$ cat src/rtl/uart_frame_check_if.sv
// UART frame-check bus: sampler strobes and config in,
// per-frame results and error statistics out.
interface uart_frame_check_if #(
  parameter int DATA_W = 8,
  parameter int CNT_W  = 8
);
  logic              start;
  logic              bit_valid;
  logic              bit_in;
  logic [2:0]        par_mode;
  logic              stop2;
  logic              clr_stat;
  logic              busy;
  logic              frame_done;
  logic [DATA_W-1:0] pdata;
  logic              par_err;
  logic              stop_err;
  logic              par_sticky;
  logic              stop_sticky;
  logic [CNT_W-1:0]  par_err_cnt;
  logic [CNT_W-1:0]  stop_err_cnt;

  modport master (
    output start, bit_valid, bit_in,
    output par_mode, stop2, clr_stat,
    input  busy, frame_done, pdata,
    input  par_err, stop_err,
    input  par_sticky, stop_sticky,
    input  par_err_cnt, stop_err_cnt
  );

  modport slave (
    input  start, bit_valid, bit_in,
    input  par_mode, stop2, clr_stat,
    output busy, frame_done, pdata,
    output par_err, stop_err,
    output par_sticky, stop_sticky,
    output par_err_cnt, stop_err_cnt
  );
endinterface

$ cat src/rtl/uart_frame_check.sv
// UART RX frame checker: LSB-first shift-in, parity and
// stop-bit checks, sticky flags and saturating counters.
module uart_frame_check #(
  parameter int DATA_W = 8,
  parameter int CNT_W  = 8
) (
  input logic             clk,
  input logic             rst,
  uart_frame_check_if.slave bus
);
  typedef enum logic [1:0] {
    IDLE, DATA, PARITY, STOP
  } state_t;

  localparam logic [3:0] LAST = 4'(DATA_W - 1);
  localparam logic [CNT_W-1:0] CMAX = '1;

  state_t state, state_n;

  logic [2:0]        mode_q;
  logic              stop2_q;
  logic [3:0]        bcnt;
  logic [DATA_W-1:0] shreg;
  logic              stop_acc;
  logic              stop_seen;
  logic              par_pend;

  logic              done_q;
  logic [DATA_W-1:0] pdata_q;
  logic              perr_q;
  logic              serr_q;
  logic              psticky_q;
  logic              ssticky_q;
  logic [CNT_W-1:0]  pcnt_q;
  logic [CNT_W-1:0]  scnt_q;

  logic has_par;
  logic exp_par;
  logic fin;
  logic serr_n;

  assign has_par = (mode_q >= 3'd1)
                && (mode_q <= 3'd4);

  always_comb begin
    exp_par = 1'b0;
    unique case (1'b1)
      (mode_q == 3'd1): exp_par = ^shreg;
      (mode_q == 3'd2): exp_par = ~^shreg;
      (mode_q == 3'd3): exp_par = 1'b1;
      default:          exp_par = 1'b0;
    endcase
  end

  // last stop bit: second one when two are configured
  assign fin = (state == STOP) && bus.bit_valid
            && (!stop2_q || stop_seen);
  assign serr_n = stop_acc | ~bus.bit_in;

  always_ff @(posedge clk or negedge rst) begin
    if (!rst) state <= IDLE;
    else      state <= state_n;
  end

  always_comb begin
    state_n = state;
    unique case (state)
      IDLE:
        if (bus.start) state_n = DATA;
      DATA:
        if (bus.bit_valid && bcnt == LAST)
          state_n = has_par ? PARITY : STOP;
      PARITY:
        if (bus.bit_valid) state_n = STOP;
      STOP:
        if (fin) state_n = IDLE;
      default: state_n = IDLE;
    endcase
  end

  always_ff @(posedge clk or negedge rst) begin
    if (!rst) begin
      mode_q    <= '0;
      stop2_q   <= 1'b0;
      bcnt      <= '0;
      shreg     <= '0;
      stop_acc  <= 1'b0;
      stop_seen <= 1'b0;
      par_pend  <= 1'b0;
    end else begin
      if (state == IDLE && bus.start) begin
        mode_q    <= bus.par_mode;
        stop2_q   <= bus.stop2;
        bcnt      <= '0;
        shreg     <= '0;
        stop_acc  <= 1'b0;
        stop_seen <= 1'b0;
        par_pend  <= 1'b0;
      end
      if (state == DATA && bus.bit_valid) begin
        shreg <= {bus.bit_in, shreg[DATA_W-1:1]};
        bcnt  <= bcnt + 4'd1;
      end
      if (state == PARITY && bus.bit_valid)
        par_pend <= bus.bit_in != exp_par;
      if (state == STOP && bus.bit_valid) begin
        stop_acc  <= serr_n;
        stop_seen <= 1'b1;
      end
    end
  end

  always_ff @(posedge clk or negedge rst) begin
    if (!rst) begin
      done_q    <= 1'b0;
      pdata_q   <= '0;
      perr_q    <= 1'b0;
      serr_q    <= 1'b0;
      psticky_q <= 1'b0;
      ssticky_q <= 1'b0;
      pcnt_q    <= '0;
      scnt_q    <= '0;
    end else begin
      done_q <= fin;
      if (fin) begin
        pdata_q <= shreg;
        perr_q  <= par_pend;
        serr_q  <= serr_n;
      end
      // an error on the clearing edge wins over the clear
      if (fin && par_pend) begin
        psticky_q <= 1'b1;
        if (bus.clr_stat)      pcnt_q <= CNT_W'(1);
        else if (pcnt_q != CMAX) pcnt_q <= pcnt_q + CNT_W'(1);
      end else if (bus.clr_stat) begin
        psticky_q <= 1'b0;
        pcnt_q    <= '0;
      end
      if (fin && serr_n) begin
        ssticky_q <= 1'b1;
        if (bus.clr_stat)      scnt_q <= CNT_W'(1);
        else if (scnt_q != CMAX) scnt_q <= scnt_q + CNT_W'(1);
      end else if (bus.clr_stat) begin
        ssticky_q <= 1'b0;
        scnt_q    <= '0;
      end
    end
  end

  assign bus.busy         = state != IDLE;
  assign bus.frame_done   = done_q;
  assign bus.pdata        = pdata_q;
  assign bus.par_err      = perr_q;
  assign bus.stop_err     = serr_q;
  assign bus.par_sticky   = psticky_q;
  assign bus.stop_sticky  = ssticky_q;
  assign bus.par_err_cnt  = pcnt_q;
  assign bus.stop_err_cnt = scnt_q;
endmodule

$ cat src/flat_wrapper.sv
// flat-port wrapper written by rule: the top's interface ports become plain ports
module uart_frame_check_flat 
#(
  parameter int DATA_W = 8,
  parameter int CNT_W  = 8
)
  (clk, rst, bus_start, bus_bit_valid, bus_bit_in, bus_par_mode, bus_stop2, bus_clr_stat, bus_busy, bus_frame_done, bus_pdata, bus_par_err, bus_stop_err, bus_par_sticky, bus_stop_sticky, bus_par_err_cnt, bus_stop_err_cnt);
  uart_frame_check_if #(.DATA_W(DATA_W), .CNT_W(CNT_W)) bus_i ();
  input logic clk;
  input logic rst;
  input wire logic [$bits(bus_i.start)-1:0] bus_start;
  input wire logic [$bits(bus_i.bit_valid)-1:0] bus_bit_valid;
  input wire logic [$bits(bus_i.bit_in)-1:0] bus_bit_in;
  input wire logic [$bits(bus_i.par_mode)-1:0] bus_par_mode;
  input wire logic [$bits(bus_i.stop2)-1:0] bus_stop2;
  input wire logic [$bits(bus_i.clr_stat)-1:0] bus_clr_stat;
  output wire logic [$bits(bus_i.busy)-1:0] bus_busy;
  output wire logic [$bits(bus_i.frame_done)-1:0] bus_frame_done;
  output wire logic [$bits(bus_i.pdata)-1:0] bus_pdata;
  output wire logic [$bits(bus_i.par_err)-1:0] bus_par_err;
  output wire logic [$bits(bus_i.stop_err)-1:0] bus_stop_err;
  output wire logic [$bits(bus_i.par_sticky)-1:0] bus_par_sticky;
  output wire logic [$bits(bus_i.stop_sticky)-1:0] bus_stop_sticky;
  output wire logic [$bits(bus_i.par_err_cnt)-1:0] bus_par_err_cnt;
  output wire logic [$bits(bus_i.stop_err_cnt)-1:0] bus_stop_err_cnt;
  assign bus_i.start = bus_start;
  assign bus_i.bit_valid = bus_bit_valid;
  assign bus_i.bit_in = bus_bit_in;
  assign bus_i.par_mode = bus_par_mode;
  assign bus_i.stop2 = bus_stop2;
  assign bus_i.clr_stat = bus_clr_stat;
  assign bus_busy = bus_i.busy;
  assign bus_frame_done = bus_i.frame_done;
  assign bus_pdata = bus_i.pdata;
  assign bus_par_err = bus_i.par_err;
  assign bus_stop_err = bus_i.stop_err;
  assign bus_par_sticky = bus_i.par_sticky;
  assign bus_stop_sticky = bus_i.stop_sticky;
  assign bus_par_err_cnt = bus_i.par_err_cnt;
  assign bus_stop_err_cnt = bus_i.stop_err_cnt;
  uart_frame_check #(.DATA_W(DATA_W), .CNT_W(CNT_W)) u_core (.clk(clk), .rst(rst), .bus(bus_i));
endmodule
$ cat config.mk
export PLATFORM = asap7
export DESIGN_NAME = uart_frame_check_flat
export DESIGN_NICKNAME = d
export VERILOG_FILES = /design/src/rtl/uart_frame_check_if.sv /design/src/rtl/uart_frame_check.sv /design/src/flat_wrapper.sv
export SDC_FILE = /design/constraint.sdc
export NUM_CORES = 1
export LEC_CHECK = 0
export ABC_AREA = 1
export BUFFER_PORTS_ARGS = -buffer_cell BUFx4_ASAP7_75t_R
export CAP_MARGIN = 5
export CORE_UTILIZATION = 41
export CORNER = WC
export CTS_CLUSTER_SIZE = 10
export DETAILED_ROUTE_END_ITERATION = 7
export PLACE_DENSITY_LB_ADDON = 0.3
export SLEW_MARGIN = 10
export SYNTH_ARGS = -nofsm -noshare
export SYNTH_HDL_FRONTEND = slang
export SYNTH_SLANG_ARGS = --single-unit
$ cat constraint.sdc
# times in ps, capacitances in fF
create_clock -name clk -period 485 [get_ports clk]
set_input_delay 145.5 -clock clk [delete_from_list [all_inputs] [get_ports clk]]
set_output_delay 145.5 -clock clk [all_outputs]
set_load 1 [all_outputs]
==> flow_summary_export.csv <==
group,metric,value,unit
power_and_ir_drop,seqPwrFrac,37.4,%
finish,nFillCells,521,
global_route,gr-usage-m4,1.685,%
drt,avgViaCountPerCell,5.493,
synth,ys_top_cells_by_area,"DFFASRHQNx1 50%, XOR2x2 6.8%, AO21x1 6.0%",
die,core,90.32,um2
finish,finalNonFillerCells,430,
critical_path,path_max_fanout,5,
power_and_ir_drop,swShare,38.06,%
synth,synth_area_leader_cell,"DFFASRHQNx1",
sta,setup_viol,0,
clock_tree,cts_sinks,50,
placement,placed_cell_area,46.03,um2
critical_path,critPathRequiredTime,340,ps
power_and_ir_drop,p_leak,0.5163,uW
synth,yosysSeqAreaShare,49.96,%
clock_tree,clk_pin_slew,77,ps
sta,fmax,2147,MHz
drt,drcViolationCount,0,
sta,worst_pin_slew,178.2,ps
critical_path,slowest_delay,108,ps
flow_run,cap_violations,0,
global_route,m3_usage,11.10,%
synth,yosys_warnings,1,
power_and_ir_drop,vdd.ir_drop.worst,2.528,mV
finish,multi_input_area,15.86,um2
sta,rsz0062_at_grt,"false",
sta,slew_violations,0,
synth,synthFlopType,"DFFASRHQNx1",
drt,drtIter0Drc,35,
die,dieArea,135.0,um2
placement,dp_cells,421,
drt,wl,598,um
clock_tree,ctsRootBufferMaster,"BUFx2",
global_route,grt_pass1_wl,1.002,mm
drt,wl_per_cell,1.391,um
clock_tree,cts_made_buffers,5,
power_and_ir_drop,combPwrFrac,48.7,%
die,start_util,42.00,%
critical_path,critical_path.slowest_cell,"DFFASRHQNx1",
finish,design_area,46.92,um2
drt,routed-via-count,2362,
clock_tree,cts_hold_buf,0,
placement,place.gp.congestion,0.5024,
power_and_ir_drop,p_per_area,7560,nW/um2
clock_tree,cts_tree,"built",
finish,n_antenna_cell,0,
synth,yosysMostFrequentCell,"DFFASRHQNx1",
global_route,grt_max_degree,51,
synth,ys_async_sr_fraction,100.0,%
die,io_pins,40,
placement,hpwl,457.4,um
die,rows,35,
drt,wl_m2,243,um
synth,yosysTopAreaCellShare,49.96,%
critical_path,critPathArrivalTime,320,ps
power_and_ir_drop,power.internal,219.2,uW
hold_path,min_path_type,"register to register",
die,fp.dieH,11.62,um
global_route,grt.total_usage,5.622,%
clock_tree,cts_max_level,2,
finish,final-seq-area,18.95,um2
synth,syn_area,37.94,um2
power_and_ir_drop,total_power,354.7,uW
drt,wl_m3,287,um
synth,synthDistinctLibCells,24,
sta,finalHoldViolations,0,
sta,slew_headroom,44.30,%
placement,port_buffers,39,
synth,syn_inst,263,
finish,syn_to_final_growth,23.67,%
synth,synth_commonest_cells,"50 x DFFASRHQNx1, 49 x INVx1, 26 x AO21x1, 23 x NOR2x1",
critical_path,start_kind,"register",
die,die_w,11.62,um
placement,place_ws,-2.525,ps
global_route,grt_busiest_layer,"M2",
critical_path,end_kind,"output pin",
power_and_ir_drop,power_switching,135.0,uW
finish,nets,369,
synth,synth_seq_cells,50,
outcome,status,"complete, no violations",
global_route,m2_usage,13.03,%
sta,worst_slack,19.21,ps
global_route,overflow,0,
sta,period_share,96.04,%
finish,drive_above_1_share,28.06,%
sta,finalCriticalPeriod,465.8,ps
clock_tree,clock_latency,89,ps
clock_tree,cts_buffer_depth,2,
drt,dr.pass1.iters,3,
sta,fin_tns_setup,0,ps
drt,m4_length,45,um
drt,ant_nets,0,
global_route,grt_pass1_vias,2287,
critical_path,worstSetupPathType,"register to output pin",
power_and_ir_drop,clkPwrFrac,13.9,%
critical_path,crit_chain,"BUFx2 -> NAND2x2 -> BUFx4",
synth,synth_area_per_cell,0.1442,um2
sta,skew,11.77,ps
-- final timing paths --
kind | start | to | slack (ps) | depth (start not counted)
worst max-delay path | u_core.state[1] | bus_busy | 19 | 3
worst min-delay path | u_core.bus.stop_err_cnt[6] | u_core.bus.stop_err_cnt[6] | 81 | 1
worst max register to register | u_core.state[0] | u_core.bus.stop_err_cnt[5] | 42 | 7
worst min register to register | u_core.bus.stop_err_cnt[6] | u_core.bus.stop_err_cnt[6] | 81 | 1
max in group asynchronous | rst | u_core.mode_q[2] | 352 | 1
min in group asynchronous | rst | u_core.bus.stop_err_cnt[4] | 82 | 1
-- per-stage QoR --
stage          utilization [%]  hold WS [ps]
2_1_floorplan                -         79.40
3_3_place_gp             50.96         82.63
3_5_place_dp             50.96         83.61
4_1_cts                  51.80         80.88
5_1_grt                  51.95         77.89
6_report                 51.95         81.11
-- state kept, by name, summed over array words and instances, names as in the netlist, 2 cells and up --
signal,cells
u_core.bus.pdata,8
u_core.bcnt,4
u_core.shreg,8
u_core.mode_q,3
u_core.state,2
u_core.bus.stop_err_cnt,8
u_core.bus.par_err_cnt,8
-- final cells by class --
class / instances / area share, %
Inverter: 57 / 5.594
Tie cell: 50 / 4.661
Clock buffer: 6 / 1.212
Sequential cell: 50 / 40.40
Clock inverter: 2 / 0.4040
Multi-Input combinational cell: 149 / 33.81
Timing Repair Buffer: 46 / 9.571
Tap cell: 70 / 4.351
-- power by group through the flow --
stage / clock [uW] / sequential, uW / combinational, uW
floorplan: 0 / 134 / 138
global placement: 0 / 135 / 170
CTS: 50.2 / 133 / 173
finish: 49.2 / 133 / 173
global route: 53.1 / 135 / 183
detailed placement: 0 / 135 / 172
-- metal layers --
layer / share of wire (%) / vias up
M1: - / 955
M2: 41 / 1278
M3: 48 / 108
M4: 7.5 / 21
M5: 3.5 / 0
M6: 0 / 0
M7: 0 / -
-- logic make-up (layout without fill, tap and decap cells) --
kind of cell           Yosys count  after routing  synth area share, %
AND/OR/NAND/NOR                 71             71                17.72
other                            1             50               0.1153
AO/OA/AOI/OAI                   62             62                17.18
buffers and inverters           63            111                8.263
flip-flops                      50             50                49.96
XOR/XNOR                        16             16                6.764
-- placed cells by master (no fill, tap or decap) --
cell,instances
AO22x1,9
AND2x2,9
NAND2x2,4
AND3x1,6
BUFx2,12
INVx3,1
INVx4,1
INVx2,7
AO32x1,1
AOI21x1,2
XOR2x2,16
AO21x1,26
BUFx4,39
BUFx10,1
NOR2x1,23
DFFASRHQNx1,50
NOR2x2,4
INVx5,1
NAND2x1,17
OR3x1,5
OAI21x1,18
TIEHIx1,50
OR4x1,2
AO21x2,2
OA21x2,4
NOR3x1,1
INVx1,49
-- worst max-delay path: cells and delay by family (launching register included) --
kind                   cells  cell delay, ps
flip-flops                 1             108
buffers and inverters      2              95
AND/OR/NAND/NOR            1              27
-- repair_timing --
action                                  CTS  global route
hold endpoints to repair                  0             0
resized for setup                         0             1
setup buffers                             0             1
endpoints found under the setup margin    0             1
Power figures use the tool's default switching activity.
